This design was run with a modified .lib file in place of the original IHP SG13G2 PDK's. Gate delays, capacitances and power were changed (see the excerpt below), so these are not the results of the original IHP SG13G2. The PDK's .lef, .gds and wire RC files are unchanged.

--- src/rtl/butterfly2_stream_pkg.sv ---
// butterfly2_stream_pkg: pipeline latency, intermediate width (N+2), round-half-up and saturate helpers
package butterfly2_stream_pkg;
  localparam int LATENCY = 3;
  function automatic int iw(input int n);
    return n + 2;
  endfunction
  function automatic logic signed [63:0] rnd(input logic signed [63:0] x, input int q);
    return (x + (64'sd1 <<< (q - 1))) >>> q;
  endfunction
  function automatic logic signed [63:0] sat(input logic signed [63:0] x, input int n);
    logic signed [63:0] hi, lo;
    hi = (64'sd1 <<< (n - 1)) - 64'sd1;
    lo = -(64'sd1 <<< (n - 1));
    return x > hi ? hi : x < lo ? lo : x;
  endfunction
endpackage

--- src/rtl/butterfly2_stream_cmul.sv ---
// cmul_round: 2-stage t = b*W (conj(W) if i_conj) rounded to Q fraction bits; in i_clk,i_en,i_conj,i_b_*,i_w_*; out o_t_* (N+2 bits)
module cmul_round
  import butterfly2_stream_pkg::*;
#(
  parameter int N = 16,
  parameter int Q = 8
) (
  input  logic             i_clk,
  input  logic             i_en,
  input  logic             i_conj,
  input  logic [N-1:0]     i_b_re,
  input  logic [N-1:0]     i_b_im,
  input  logic [N-1:0]     i_w_re,
  input  logic [N-1:0]     i_w_im,
  output logic [iw(N)-1:0] o_t_re,
  output logic [iw(N)-1:0] o_t_im
);
  localparam int M = 2 * N;
  localparam int P = 2 * N + 1;
  localparam int W = iw(N);
  logic signed [M-1:0] rr_q, ii_q, ri_q, ir_q;
  logic conj_q;
  logic signed [P-1:0] re_d, im_d;
  always_comb begin
    re_d = conj_q ? P'(rr_q) + P'(ii_q) : P'(rr_q) - P'(ii_q);
    im_d = conj_q ? P'(ir_q) - P'(ri_q) : P'(ri_q) + P'(ir_q);
  end
  always_ff @(posedge i_clk)
    if (i_en) begin
      rr_q <= M'($signed(i_b_re)) * M'($signed(i_w_re));
      ii_q <= M'($signed(i_b_im)) * M'($signed(i_w_im));
      ri_q <= M'($signed(i_b_re)) * M'($signed(i_w_im));
      ir_q <= M'($signed(i_b_im)) * M'($signed(i_w_re));
      conj_q <= i_conj;
      o_t_re <= W'(rnd(64'(re_d), Q));
      o_t_im <= W'(rnd(64'(im_d), Q));
    end
endmodule

--- src/rtl/butterfly2_stream.sv ---
// butterfly2_stream: 3-stage radix-2 butterfly a+/-b*W with valid/ready, optional conj/scale, saturation and sticky o_ovf
module butterfly2_stream
  import butterfly2_stream_pkg::*;
#(
  parameter int N = 16,
  parameter int Q = 8
) (
  input  logic         i_clk,
  input  logic         i_rst,
  input  logic         i_valid,
  output logic         o_ready,
  input  logic [N-1:0] i_in0_re,
  input  logic [N-1:0] i_in0_im,
  input  logic [N-1:0] i_in1_re,
  input  logic [N-1:0] i_in1_im,
  input  logic [N-1:0] i_twiddle_re,
  input  logic [N-1:0] i_twiddle_im,
  input  logic         i_conj,
  input  logic         i_scale,
  output logic         o_valid,
  input  logic         i_out_ready,
  output logic [N-1:0] o_out0_re,
  output logic [N-1:0] o_out0_im,
  output logic [N-1:0] o_out1_re,
  output logic [N-1:0] o_out1_im,
  output logic         o_ovf,
  input  logic         i_ovf_clr
);
  localparam int W = iw(N);
  logic en;
  logic v1_q, v2_q, s1_q, s2_q, clip_q;
  logic [N-1:0] a1_re_q, a1_im_q, a2_re_q, a2_im_q;
  logic [W-1:0] t_re, t_im;
  logic signed [W-1:0] sum_d [4];
  logic signed [63:0] sc_d [4];
  logic signed [63:0] r_d [4];
  logic [3:0] clip_d;
  assign en = !o_valid || i_out_ready;
  assign o_ready = en;
  cmul_round #(.N(N), .Q(Q)) u_cmul (
    .i_clk (i_clk),
    .i_en  (en),
    .i_conj(i_conj),
    .i_b_re(i_in1_re),
    .i_b_im(i_in1_im),
    .i_w_re(i_twiddle_re),
    .i_w_im(i_twiddle_im),
    .o_t_re(t_re),
    .o_t_im(t_im)
  );
  always_comb begin
    sum_d[0] = W'($signed(a2_re_q)) + $signed(t_re);
    sum_d[1] = W'($signed(a2_im_q)) + $signed(t_im);
    sum_d[2] = W'($signed(a2_re_q)) - $signed(t_re);
    sum_d[3] = W'($signed(a2_im_q)) - $signed(t_im);
    for (int k = 0; k < 4; k++) begin
      sc_d[k] = s2_q ? rnd(64'(sum_d[k]), 1) : 64'(sum_d[k]);
      r_d[k] = sat(sc_d[k], N);
      clip_d[k] = r_d[k] != sc_d[k];
    end
  end
  always_ff @(posedge i_clk) begin
    if (i_rst) {v1_q, v2_q, o_valid} <= '0;
    else if (en) {v1_q, v2_q, o_valid} <= {i_valid, v1_q, v2_q};
    if (en) begin
      a1_re_q <= i_in0_re;
      a1_im_q <= i_in0_im;
      s1_q <= i_scale;
      a2_re_q <= a1_re_q;
      a2_im_q <= a1_im_q;
      s2_q <= s1_q;
      o_out0_re <= N'(r_d[0]);
      o_out0_im <= N'(r_d[1]);
      o_out1_re <= N'(r_d[2]);
      o_out1_im <= N'(r_d[3]);
      clip_q <= |clip_d;
    end
    o_ovf <= !i_rst && ((o_valid && i_out_ready && clip_q) || (o_ovf && !i_ovf_clr));
  end
endmodule

--- config.mk ---
export PLATFORM = ihp-sg13g2
export DESIGN_NAME = butterfly2_stream
export DESIGN_NICKNAME = d
export VERILOG_FILES = /design/src/rtl/butterfly2_stream_pkg.sv /design/src/rtl/butterfly2_stream_cmul.sv /design/src/rtl/butterfly2_stream.sv
export SDC_FILE = /design/constraint.sdc
export NUM_CORES = 2
export LEC_CHECK = 0
export ABC_AREA = 0
export BUFFER_PORTS_ARGS = -buffer_cell sg13g2_buf_1
export CORE_ASPECT_RATIO = 0.5
export CORE_MARGIN = 24
export CORE_UTILIZATION = 60
export DETAILED_ROUTE_END_ITERATION = 16
export GPL_TIMING_DRIVEN = 0
export LIB_FILES = /design/modified/sg13g2_stdcell_typ_1p20V_25C.lib
export PLACE_DENSITY = 0.76
export SYNTH_ARGS = -nofsm -noshare
export SYNTH_HDL_FRONTEND = slang
export SYNTH_SLANG_ARGS = --single-unit
--- constraint.sdc ---
create_clock -name i_clk -period 6.01 [get_ports i_clk]
set_input_delay 0.3005 -clock i_clk [delete_from_list [all_inputs] [get_ports i_clk]]
set_output_delay 0.3005 -clock i_clk [all_outputs]
set_load 0.03 [all_outputs]
--- ihp-sg13g2_excerpts/config.mk ---
# Some lines of ihp-sg13g2/config.mk
# The design's config.mk overrides what is set with ?=.
export DONT_USE_CELLS += \
sg13g2_lgcp_1 \
sg13g2_sighold \
sg13g2_slgcp_1 \
sg13g2_dfrbp_2
export MIN_ROUTING_LAYER    ?= Metal2
export MAX_ROUTING_LAYER    ?= Metal5
--- ihp-sg13g2_excerpts/tech.lef ---
# Some lines of ihp-sg13g2/lef/sg13g2_tech.lef
LAYER Metal2
  TYPE ROUTING ;
  DIRECTION VERTICAL ;
  PITCH 0.48 ;
  WIDTH 0.20 ;
END Metal2
LAYER Metal3
  TYPE ROUTING ;
  DIRECTION HORIZONTAL ;
  PITCH 0.42 ;
  WIDTH 0.20 ;
END Metal3
LAYER Metal4
  TYPE ROUTING ;
  DIRECTION VERTICAL ;
  PITCH 0.48 ;
  WIDTH 0.20 ;
END Metal4
LAYER Metal5
  TYPE ROUTING ;
  DIRECTION HORIZONTAL ;
  PITCH 0.42 ;
  WIDTH 0.20 ;
END Metal5
# Some lines of ihp-sg13g2/lef/sg13g2_stdcell.lef
SITE CoreSite
  CLASS CORE ;
  SIZE 0.48 BY 3.78 ;
END CoreSite
--- ihp-sg13g2_excerpts/setRC.tcl ---
# Some lines of ihp-sg13g2/setRC.tcl
# kohm/um and pF/um, for estimates until the routed wires are extracted.
set_layer_rc -layer Metal2 -resistance 2.53519E-03 -capacitance 1.69121E-04
set_layer_rc -layer Metal3 -resistance 1.54329E-03 -capacitance 1.82832E-04
set_layer_rc -layer Metal4 -resistance 6.31424E-04 -capacitance 1.66454E-04
set_layer_rc -layer Metal5 -resistance 6.84051E-04 -capacitance 8.57431E-05
set_wire_rc -signal -resistance 2.07259E-03 -capacitance 1.73072E-04
set_wire_rc -clock -resistance 2.48603E-03 -capacitance 1.44812E-04
--- ihp-sg13g2_excerpts/modified/cells.lib ---
/* modified .lib (not the original values) */
/* An excerpt, not the whole library; the values are the modified ones that the flow read. It holds,
   for a selection of cell families, the type with the most total area after synthesis. Some cells
   of the worst setup path after synthesis are included. Delay tables are given for some arcs of
   that path, cut to the rows and columns near its slews and loads. Of an arc's conditions, only
   those that set its delay on the path are kept. Further tables are examples, with their first few
   index points only. Everything else is left out. */
/* /design/modified/sg13g2_stdcell_typ_1p20V_25C.lib (modified) */
library (sg13g2_stdcell_typ_1p20V_25C) {
  delay_model : table_lookup;
  capacitive_load_unit (1,pf);
  leakage_power_unit : "1pW";
  time_unit : "1ns";
  voltage_unit : "1V";
  input_threshold_pct_fall : 50;
  input_threshold_pct_rise : 50;
  nom_voltage : 1.2;
  output_threshold_pct_fall : 50;
  output_threshold_pct_rise : 50;
  slew_lower_threshold_pct_fall : 20;
  slew_lower_threshold_pct_rise : 20;
  slew_upper_threshold_pct_fall : 80;
  slew_upper_threshold_pct_rise : 80;
  power_lut_template (POWER_7x7ds1) {
    variable_1 : input_transition_time;
    variable_2 : total_output_net_capacitance;
  }
  lu_table_template (TIMING_DELAY_7x7ds1) {
    variable_1 : input_net_transition;
    variable_2 : total_output_net_capacitance;
  }
  power_lut_template (passive_POWER_7x1ds1) {
    variable_1 : input_transition_time;
  }
  cell (sg13g2_a21oi_1) {
    area : 9.072;
    cell_leakage_power : 123.635;
    pin (Y) {
      direction : "output";
      function : "!((A1*A2)+B1)";
    }
    pin (A1) {
      direction : "input";
      capacitance : 0.00280295;
    }
    pin (A2) {
      direction : "input";
      capacitance : 0.00283603;
    }
    pin (B1) {
      direction : "input";
      capacitance : 0.00267681;
    }
  }
  cell (sg13g2_a22oi_1) {
    area : 10.8486;
    pin (Y) {
      direction : "output";
      function : "!((A1*A2)+(B1*B2))";
      timing () {
        related_pin : "B1";
        timing_sense : negative_unate;
        timing_type : combinational;
        when : "(A1 * !A2)";
        cell_fall (TIMING_DELAY_7x7ds1) {
          index_1 ("0.0186, 0.0966, 0.174");
          index_2 ("0.001, 0.0234");
          values ( \
            "0.0310387, 0.104693", \
            "0.0514084, 0.134122", \
            "0.0637922, 0.159071" \
          );
        }
      }
    }
    pin (A1) {
      direction : "input";
      capacitance : 0.00288636;
    }
    pin (A2) {
      direction : "input";
      capacitance : 0.00287899;
    }
    pin (B1) {
      direction : "input";
      capacitance : 0.00282522;
    }
    pin (B2) {
      direction : "input";
      capacitance : 0.00280431;
    }
  }
  cell (sg13g2_and2_1) {
    area : 9.072;
    cell_leakage_power : 167.884;
    pin (X) {
      direction : "output";
      function : "(A*B)";
      timing () {
        related_pin : "A";
        timing_sense : positive_unate;
        timing_type : combinational;
        cell_rise (TIMING_DELAY_7x7ds1) {
          index_1 ("0.0186, 0.0966");
          index_2 ("0.001, 0.0234, 0.039");
          values ( \
            "0.0662975, 0.135082, 0.178785", \
            "0.0984872, 0.168245, 0.211872" \
          );
        }
      }
    }
    pin (A) {
      direction : "input";
      capacitance : 0.00185607;
    }
    pin (B) {
      direction : "input";
      capacitance : 0.00185137;
    }
  }
  cell (sg13g2_buf_1) {
    area : 7.2576;
    cell_leakage_power : 63.9839;
    pin (X) {
      direction : "output";
      function : "A";
    }
    pin (A) {
      direction : "input";
      capacitance : 0.00181071;
    }
  }
  cell (sg13g2_buf_4) {
    area : 14.5152;
    pin (X) {
      direction : "output";
      function : "A";
      timing () {
        related_pin : "A";
        timing_sense : positive_unate;
        timing_type : combinational;
        cell_rise (TIMING_DELAY_7x7ds1) {
          index_1 ("0.0186, 0.0966");
          index_2 ("0.001, 0.0936");
          values ( \
            "0.0552729, 0.114248", \
            "0.0877984, 0.147696" \
          );
        }
      }
    }
    pin (A) {
      direction : "input";
      capacitance : 0.00296172;
    }
  }
  cell (sg13g2_dfrbpq_1) {
    area : 48.9888;
    cell_leakage_power : 500.306;
    pin (Q) {
      direction : "output";
      function : "IQ";
      timing () {
        related_pin : "CLK";
        timing_sense : non_unate;
        timing_type : rising_edge;
        cell_rise (TIMING_DELAY_7x7ds1) {
          index_1 ("0.0186, 0.0966");
          index_2 ("0.001, 0.0234");
          values ( \
            "0.146933, 0.208263", \
            "0.18225, 0.24412" \
          );
        }
      }
    }
    pin (CLK) {
      direction : "input";
      capacitance : 0.00252041;
      internal_power () {
        rise_power (passive_POWER_7x1ds1) {
          index_1 ("0.0186, 0.0966");
          values ( \
            "0.0130352, 0.0125794" \
          );
        }
      }
    }
    pin (D) {
      direction : "input";
      capacitance : 0.00129185;
    }
    pin (RESET_B) {
      direction : "input";
      capacitance : 0.00462886;
    }
    ff (IQ,IQN) {
      clear : "RESET_B'";
      clocked_on : "CLK";
      next_state : "D";
    }
  }
  cell (sg13g2_inv_1) {
    area : 5.4432;
    cell_leakage_power : 73.0837;
    pin (Y) {
      direction : "output";
      function : "!(A)";
      timing () {
        related_pin : "A";
        timing_sense : negative_unate;
        timing_type : combinational;
        cell_rise (TIMING_DELAY_7x7ds1) {
          index_1 ("0.0186, 0.0966, 0.174");
          index_2 ("0.001, 0.0234, 0.039");
          values ( \
            "0.0238551, 0.0984804, 0.148639", \
            "0.0462067, 0.14776, 0.199917", \
            "0.0573728, 0.186795, 0.245035" \
          );
        }
      }
    }
    pin (A) {
      direction : "input";
      capacitance : 0.00237998;
    }
  }
  cell (sg13g2_mux2_1) {
    area : 18.144;
    cell_leakage_power : 204.461;
    pin (X) {
      direction : "output";
      function : "(!S*A0)+(S*A1)";
      timing () {
        related_pin : "S";
        timing_sense : negative_unate;
        timing_type : combinational;
        when : "(A0 * !A1)";
        cell_fall (TIMING_DELAY_7x7ds1) {
          index_1 ("0.0966, 0.174, 0.3294");
          index_2 ("0.001, 0.0234");
          values ( \
            "0.245949, 0.340336", \
            "0.27637, 0.370589", \
            "0.320008, 0.414361" \
          );
        }
      }
    }
    pin (A0) {
      direction : "input";
      capacitance : 0.00258591;
    }
    pin (A1) {
      direction : "input";
      capacitance : 0.00268269;
    }
    pin (S) {
      direction : "input";
      capacitance : 0.00469679;
    }
  }
  cell (sg13g2_nand2_1) {
    area : 7.2576;
    cell_leakage_power : 56.0595;
    pin (Y) {
      direction : "output";
      function : "!(A*B)";
      timing () {
        related_pin : "B";
        timing_sense : negative_unate;
        timing_type : combinational;
        cell_rise (TIMING_DELAY_7x7ds1) {
          index_1 ("0.0186, 0.0966");
          index_2 ("0.001, 0.0234");
          values ( \
            "0.0357468, 0.12182", \
            "0.0705194, 0.180189" \
          );
        }
      }
      internal_power () {
        related_pin : "B";
        rise_power (POWER_7x7ds1) {
          index_1 ("0.0186, 0.0966, 0.174");
          index_2 ("0.001, 0.0234");
          values ( \
            "0.00257032, 0.00276473", \
            "0.00236931, 0.00258536", \
            "0.0025226, 0.0025041" \
          );
        }
      }
    }
    pin (A) {
      direction : "input";
      capacitance : 0.00236646;
    }
    pin (B) {
      direction : "input";
      capacitance : 0.00244206;
    }
  }
  cell (sg13g2_nor2_1) {
    area : 7.2576;
    cell_leakage_power : 72.1434;
    pin (Y) {
      direction : "output";
      function : "!(A+B)";
      timing () {
        related_pin : "A";
        timing_sense : negative_unate;
        timing_type : combinational;
        cell_rise (TIMING_DELAY_7x7ds1) {
          index_1 ("0.0186, 0.0966, 0.174");
          index_2 ("0.001, 0.0234");
          values ( \
            "0.0415284, 0.171188", \
            "0.0649545, 0.202", \
            "0.0776833, 0.228884" \
          );
        }
      }
    }
    pin (A) {
      direction : "input";
      capacitance : 0.00264539;
    }
    pin (B) {
      direction : "input";
      capacitance : 0.00253958;
    }
  }
  cell (sg13g2_o21ai_1) {
    area : 9.072;
    cell_leakage_power : 102.578;
    pin (Y) {
      direction : "output";
      function : "!((A1+A2)*B1)";
      timing () {
        related_pin : "A2";
        timing_sense : negative_unate;
        timing_type : combinational;
        cell_rise (TIMING_DELAY_7x7ds1) {
          index_1 ("0.0186, 0.0966");
          index_2 ("0.001, 0.0234");
          values ( \
            "0.0479567, 0.177418", \
            "0.0720759, 0.206633" \
          );
        }
      }
    }
    pin (A1) {
      direction : "input";
      capacitance : 0.0032704;
    }
    pin (A2) {
      direction : "input";
      capacitance : 0.00324038;
    }
    pin (B1) {
      direction : "input";
      capacitance : 0.00311334;
    }
  }
  cell (sg13g2_or2_1) {
    area : 9.072;
    cell_leakage_power : 142.47;
    pin (X) {
      direction : "output";
      function : "(A+B)";
      timing () {
        related_pin : "A";
        timing_sense : positive_unate;
        timing_type : combinational;
        cell_rise (TIMING_DELAY_7x7ds1) {
          index_1 ("0.0186, 0.0966, 0.174");
          index_2 ("0.001, 0.0234, 0.039");
          values ( \
            "0.0434024, 0.0942026, 0.127646", \
            "0.0720184, 0.123222, 0.156706", \
            "0.0904727, 0.142345, 0.175798" \
          );
        }
      }
    }
    pin (A) {
      direction : "input";
      capacitance : 0.00167875;
    }
    pin (B) {
      direction : "input";
      capacitance : 0.00156204;
    }
  }
  cell (sg13g2_tiehi) {
    area : 7.2576;
    cell_leakage_power : 46.4529;
    pin (L_HI) {
      direction : "output";
      function : "1";
    }
  }
  cell (sg13g2_xnor2_1) {
    area : 14.5152;
    cell_leakage_power : 120.756;
    pin (Y) {
      direction : "output";
      function : "!(A^B)";
      timing () {
        related_pin : "A";
        timing_sense : positive_unate;
        timing_type : combinational;
        when : "B";
        cell_rise (TIMING_DELAY_7x7ds1) {
          index_1 ("0.0966, 0.174");
          index_2 ("0.001, 0.0234, 0.039");
          values ( \
            "0.131966, 0.219549, 0.274758", \
            "0.158883, 0.247877, 0.3033" \
          );
        }
      }
      internal_power () {
        related_pin : "B";
        rise_power (POWER_7x7ds1) {
          index_1 ("0.0186, 0.0966, 0.174");
          index_2 ("0.001, 0.0234, 0.039");
          values ( \
            "0.00835239, 0.00831768, 0.00812819", \
            "0.00799834, 0.00816388, 0.00812365", \
            "0.0080042, 0.00817851, 0.00812077" \
          );
        }
      }
    }
    pin (A) {
      direction : "input";
      capacitance : 0.00416012;
    }
    pin (B) {
      direction : "input";
      capacitance : 0.00376535;
    }
  }
}
(results with the modified .lib)
; Cells and area after synthesis, for the excerpt's cell types
[synth_cells_by_type]
columns = cell_type, count, area_um2
row1 = xnor2_1, 1575, 22861.4
row2 = dfrbpq_1, 276, 13520.9
row3 = nand2_1, 1734, 12584.7
row4 = o21ai_1, 1127, 10224.1
row5 = buf_1, 957, 6945.5
row6 = a21oi_1, 706, 6404.8
row7 = nor2_1, 850, 6169.0
row8 = and2_1, 321, 2912.1
row9 = or2_1, 286, 2594.6
row10 = mux2_1, 116, 2104.7
row11 = a22oi_1, 173, 1876.8
row12 = inv_1, 297, 1616.6
row13 = buf_4, 78, 1132.2
row14 = tiehi, 1, 7.3
row15 = types not in the excerpt (27), 2035, 24694.0
row16 = all cells, 10532, 115648.8

; Slew, load and delay along the worst setup path after synthesis
; No wires, ideal clock.
[synth_launch]
kind = input -> register
port_arrival_ns = 0.3005
[synth_path_arcs]
columns = cell_type, arc, edge_in_out, in_slew_ns, load_pF, arc_delay_ns, t_out_ns
row1 = buf_4, A->X, rise->rise, 0.0000, 0.0163, 0.0572, 0.3577
row2 = buf_16, A->X, rise->rise, 0.0257, 0.0364, 0.0518, 0.4095
row3 = nand2_1, A->Y, rise->fall, 0.0182, 0.0075, 0.0772, 0.4867
row4 = xnor2_1, A->Y, fall->fall, 0.0742, 0.0038, 0.1377, 0.6244
row5 = xnor2_1, B->Y, fall->rise, 0.0601, 0.0093, 0.1437, 0.7681
row6 = xnor2_1, A->Y, rise->rise, 0.1452, 0.0038, 0.1598, 0.9280
row7 = xnor2_1, B->Y, rise->rise, 0.0935, 0.0093, 0.1607, 1.0886
row8 = xor2_1, A->X, rise->rise, 0.1474, 0.0089, 0.2184, 1.3071
row9 = mux2_1, S->X, rise->fall, 0.1397, 0.0024, 0.2685, 1.5756
row10 = nand2_1, B->Y, fall->rise, 0.0503, 0.0093, 0.0854, 1.6610
row11 = xor2_1, A->X, rise->rise, 0.0760, 0.0038, 0.1467, 1.8077
row12 = xnor2_1, B->Y, rise->rise, 0.0816, 0.0092, 0.1537, 1.9614
row13 = (+8 left out), -, -, -, -, -, -
row14 = nand3_1, B->Y, rise->fall, 0.0731, 0.0028, 0.1121, 2.7430
row15 = buf_4, A->X, fall->fall, 0.0734, 0.0075, 0.0728, 2.8157
row16 = nand3_1, A->Y, fall->rise, 0.0180, 0.0089, 0.0648, 2.8805
row17 = a21oi_2, A2->Y, rise->fall, 0.0831, 0.0085, 0.0640, 2.9444
row18 = o21ai_1, A2->Y, fall->rise, 0.0398, 0.0030, 0.0659, 3.0104
row19 = a22oi_1, B1->Y, rise->fall, 0.0593, 0.0031, 0.0489, 3.0592
row20 = o21ai_1, A2->Y, fall->rise, 0.0392, 0.0074, 0.0918, 3.1511
row21 = nand3_1, C->Y, rise->fall, 0.0911, 0.0027, 0.1238, 3.2749
row22 = a22oi_1, B1->Y, fall->rise, 0.0924, 0.0034, 0.0796, 3.3546
row23 = o21ai_1, A2->Y, rise->fall, 0.0622, 0.0038, 0.0531, 3.4076
row24 = xnor2_1, B->Y, fall->fall, 0.0356, 0.0031, 0.1109, 3.5185
row25 = o21ai_1, A2->Y, fall->rise, 0.0574, 0.0013, 0.0616, 3.5802
[synth_path_end]
arrival_ns = 3.5802
required_ns = 5.8934
slack_ns = 2.3132

(results with the modified .lib)
==> out/qor.csv <==
metric,value,unit
status,"finished, final reports clean",
multiplexer share of the synthesized area,0.0182,
"area fraction in and, or, nand and nor cells after synthesis",0.294,
number of CTS-inserted buffers,44,
top post-synthesis cells by area,"sg13g2_xnor2_1 (20%), sg13g2_dfrbpq_1 (12%), sg13g2_nand2_1 (11%), sg13g2_o21ai_1 (8.8%), sg13g2_xor2_1 (6.5%)",
Starting DRT DRC Count,6843,
measured slew at the worst slew-check pin,0.890,ns
area share of the largest cell type after synthesis,0.198,
Yosys warning count,1,
maximum VDD drop,25400,uV
H-Tree Level Count,3,
main combinational cell family by area after synthesis,simple AND/OR/NAND/NOR gates,
via count of the first global-routing pass,66600,
power per unit of standard cell area,270,nW/um^2
"Largest stage delay, worst path",0.40,ns
first-pass iteration count of the detailed router,6,
total detailed-routing wirelength,364000,um
Critical Setup Path Class,input pin to register,
share of the cycle needed by the critical path after routing,0.971,
total global routing track utilization,0.189,
post-placement cell area,122000,um^2
# Max-Cap Violations,0,
area fraction in compound gates after synthesis,0.191,
Routed WL per cell,31.9,um
wire length of the first global-routing pass,512000,um
"worst slack, placed",-0.0995,ns
starting utilization of the core area,0.609,
maximum buffer depth of the clock tree,3,
Metal3 Use GR,0.316,
buffer and inverter count on the worst path,17,
post-synth top area cell,sg13g2_xnor2_1,
remaining global-route overflow,0,
"Clk pin slew, worst setup/hold paths",0.02,ns
count of endpoints failing hold in the final timing report,0,
number of remaining DRC errors,0,
relative contribution of the clock network to total power,0.051,
net switching component of the power,0.0156,W
unrepaired setup endpoints after global routing,no,
Hold/Removal Path Class,input pin to register,
detailed placement HPWL,311000,um
maximum fanout count along the critical path,8,
multi-input combinational cell area,88500,um^2
Internal,0.0179,W
cell at the root of the clock tree,sg13g2_buf_16,
antenna violations before repair,0,
final count of negative-setup-slack endpoints,0,
Die X-Extent,669,um
"Top cell by count, worst path",sg13g2_xnor2_1,
vias per inst,6.43,
required arrival time at the worst endpoint,6.08,ns
dominant synthesized flop cell,sg13g2_dfrbpq_1,
Metal4 Usage GRT,0.0285,
Slew headroom,0.645,
Netlist cell types,41,
layout filler cell count,10900,
max-fanout violation count,0,
Syn Inst Count,10500,
sequential fraction of design power,0.151,
min setup slack post-route,0.173,ns
post-synthesis sequential area ratio,0.117,
switching share of total power,0.466,
core outline area,190000,um^2
Critical Path Source Type,input pin,
Max Clk Rate,0.171,GHz
maximum clock skew at final layout,0.00540,ns
Layout Area Growth over Synthesis,7.26,%
TNS Setup,0,ns
arrival time reported for the critical path endpoint,5.91,ns
Metal2 usage,0.385,
overall die area,240000,um^2
pin count of the biggest net entering global routing,9,
final net count,11500,
TritonCTS clock tree,done,
total number of tap cells,0,
Detail Route Antenna Nets,0,
Synth Register Bits,276,
xor-xnor portion of the synthesized cell area,0.263,
global-route layer with the greatest usage,Metal2,
reported leakage power,3670,nW
vias post-DR,73500,
share of post-route cells with drive strength above 1,0.0393,
Routability Congestion,0.585,
number of buffer cells added on primary ports,104,
"Power, Total",0.0335,W
Sequential cell area,13500,um^2
Avg Inst Size Synth,11.0,um^2
netlist area before placement,116000,um^2
clock insertion delay at the later pin of the skew report,0.20,ns
ports placed on the boundary,170,
type of element capturing the critical path,register,
share of the core filled with cells,0.653,
DIE HEIGHT,358,um
area of all placed cells without fillers,124000,um^2
number of standard-cell rows in the floorplan,81,
Slowest cell on crit path,sg13g2_xnor2_1,
CTS Sinks,276,
part of the total power dissipated in combinational logic,0.798,
min Tclk post-route,5.84,ns
family of cells with the greatest summed delay on the critical path,buffers and inverters,
max-slew violation total from the final report,0,
[power by group through the flow]
stage | combinational [W] | sequential [W] | clock (W)
2_1_floorplan | 0.0188 | 0.00532 | 0
3_3_place_gp | 0.0257 | 0.00505 | 0
3_5_place_dp | 0.0265 | 0.00508 | 0
4_1_cts | 0.0266 | 0.00506 | 0.00171
5_1_grt | 0.0288 | 0.00513 | 0.00179
6_report | 0.0268 | 0.00507 | 0.00171
[Yosys cell counts (11+ instances only)]
master	n
sg13g2_and4_1	11
sg13g2_a221oi_1	88
sg13g2_nand2_1	1734
sg13g2_mux2_1	116
sg13g2_o21ai_1	1127
sg13g2_and2_1	321
sg13g2_buf_1	957
sg13g2_a22oi_1	173
sg13g2_and3_1	36
sg13g2_nand4_1	92
sg13g2_buf_4	78
sg13g2_nor2b_1	171
sg13g2_a21oi_2	11
sg13g2_or3_1	20
sg13g2_nand3b_1	32
sg13g2_nor4_1	27
sg13g2_a21o_1	166
sg13g2_xor2_1	519
sg13g2_nand3_1	175
sg13g2_inv_1	297
sg13g2_nand2b_1	240
sg13g2_buf_2	166
sg13g2_xnor2_1	1575
sg13g2_nor3_1	153
sg13g2_buf_16	14
sg13g2_buf_8	73
sg13g2_or2_1	286
sg13g2_dfrbpq_1	276
sg13g2_nand2_2	22
sg13g2_a21oi_1	706
sg13g2_nor2_1	850
[per-layer routing]
| layer | vias up | wire length, um |
|---|---|---|
| Metal1 | 35400 | - |
| Metal5 | - | 21000 |
| Metal3 | 4818 | 163000 |
| Metal4 | 707 | 42600 |
| Metal2 | 32600 | 138000 |
[state kept, by name, indices dropped and copies added, names as in the netlist, 16 cells and up]
signal	count
o_out1_im	16
a2_im_q	16
u_cmul.o_t_im	18
o_out1_re	16
u_cmul.rr_q	26
a1_im_q	16
a1_re_q	16
u_cmul.ir_q	26
u_cmul.ri_q	26
o_out0_re	16
u_cmul.ii_q	26
u_cmul.o_t_re	18
a2_re_q	16
o_out0_im	16
[per-stage QoR]
step / hold slack, ns / cells
after floorplan: 0.244 / 10800
after global placement: 0.255 / 10900
after detailed placement: 0.256 / 11400
after CTS: 0.202 / 11400
after global routing: 0.199 / 11400
final: 0.246 / 11400
[final timing paths]
check,from,end,slack (ns),cells past startpoint
setup / recovery,i_in1_im[2],u_cmul.ir_q[25],0.17,39
hold / removal,i_rst,o_valid,0.25,2
setup reg to reg,a2_re_q[1],o_out0_re[6],1.85,40
hold reg to reg,v2_q,o_valid,0.26,2
[logic make-up (layout without fill, tap and decap cells)]
kind of cell | count (synthesis) | in the layout
compound gates | 2272 | 2272
other cells | 1 | 277
xor+xnor | 2094 | 2094
simple gates | 4182 | 4182
mux | 116 | 116
flops | 276 | 276
buf+inv | 1591 | 2209
[cell type report]
type                    instances  share of cell area
clock buffers                  49              0.0179
plain buffers                1288              0.0963
repair buffers                568              0.0335
tie cells                     276              0.0161
inverters                     303              0.0134
multi-input cells            8664               0.714
flip-flops and latches        276               0.109
diodes                          1           0.0000439
clock inverters                 1           0.0000878
[cell usage in the layout, fill, tap and decap left out, types with 286 or more instances in the layout]
| cell | Yosys | final |
|---|---|---|
| sg13g2_a21oi_1 | 706 | 705 |
| sg13g2_and2_1 | 321 | 321 |
| sg13g2_buf_1 | 957 | 1509 |
| sg13g2_inv_1 | 297 | 297 |
| sg13g2_nand2_1 | 1734 | 1732 |
| sg13g2_nor2_1 | 850 | 850 |
| sg13g2_o21ai_1 | 1127 | 1127 |
| sg13g2_or2_1 | 286 | 286 |
| sg13g2_xnor2_1 | 1575 | 1575 |
| sg13g2_xor2_1 | 519 | 519 |
[timing repair]
| item | CTS | global route |
|---|---|---|
| hold buffers | 0 | 0 |
| resized for setup | 0 | 15 |
| endpoints found under the setup margin | 0 | 5 |
| setup buffers | 0 | 8 |
No activity file was read; power rests on OpenSTA's default activity.
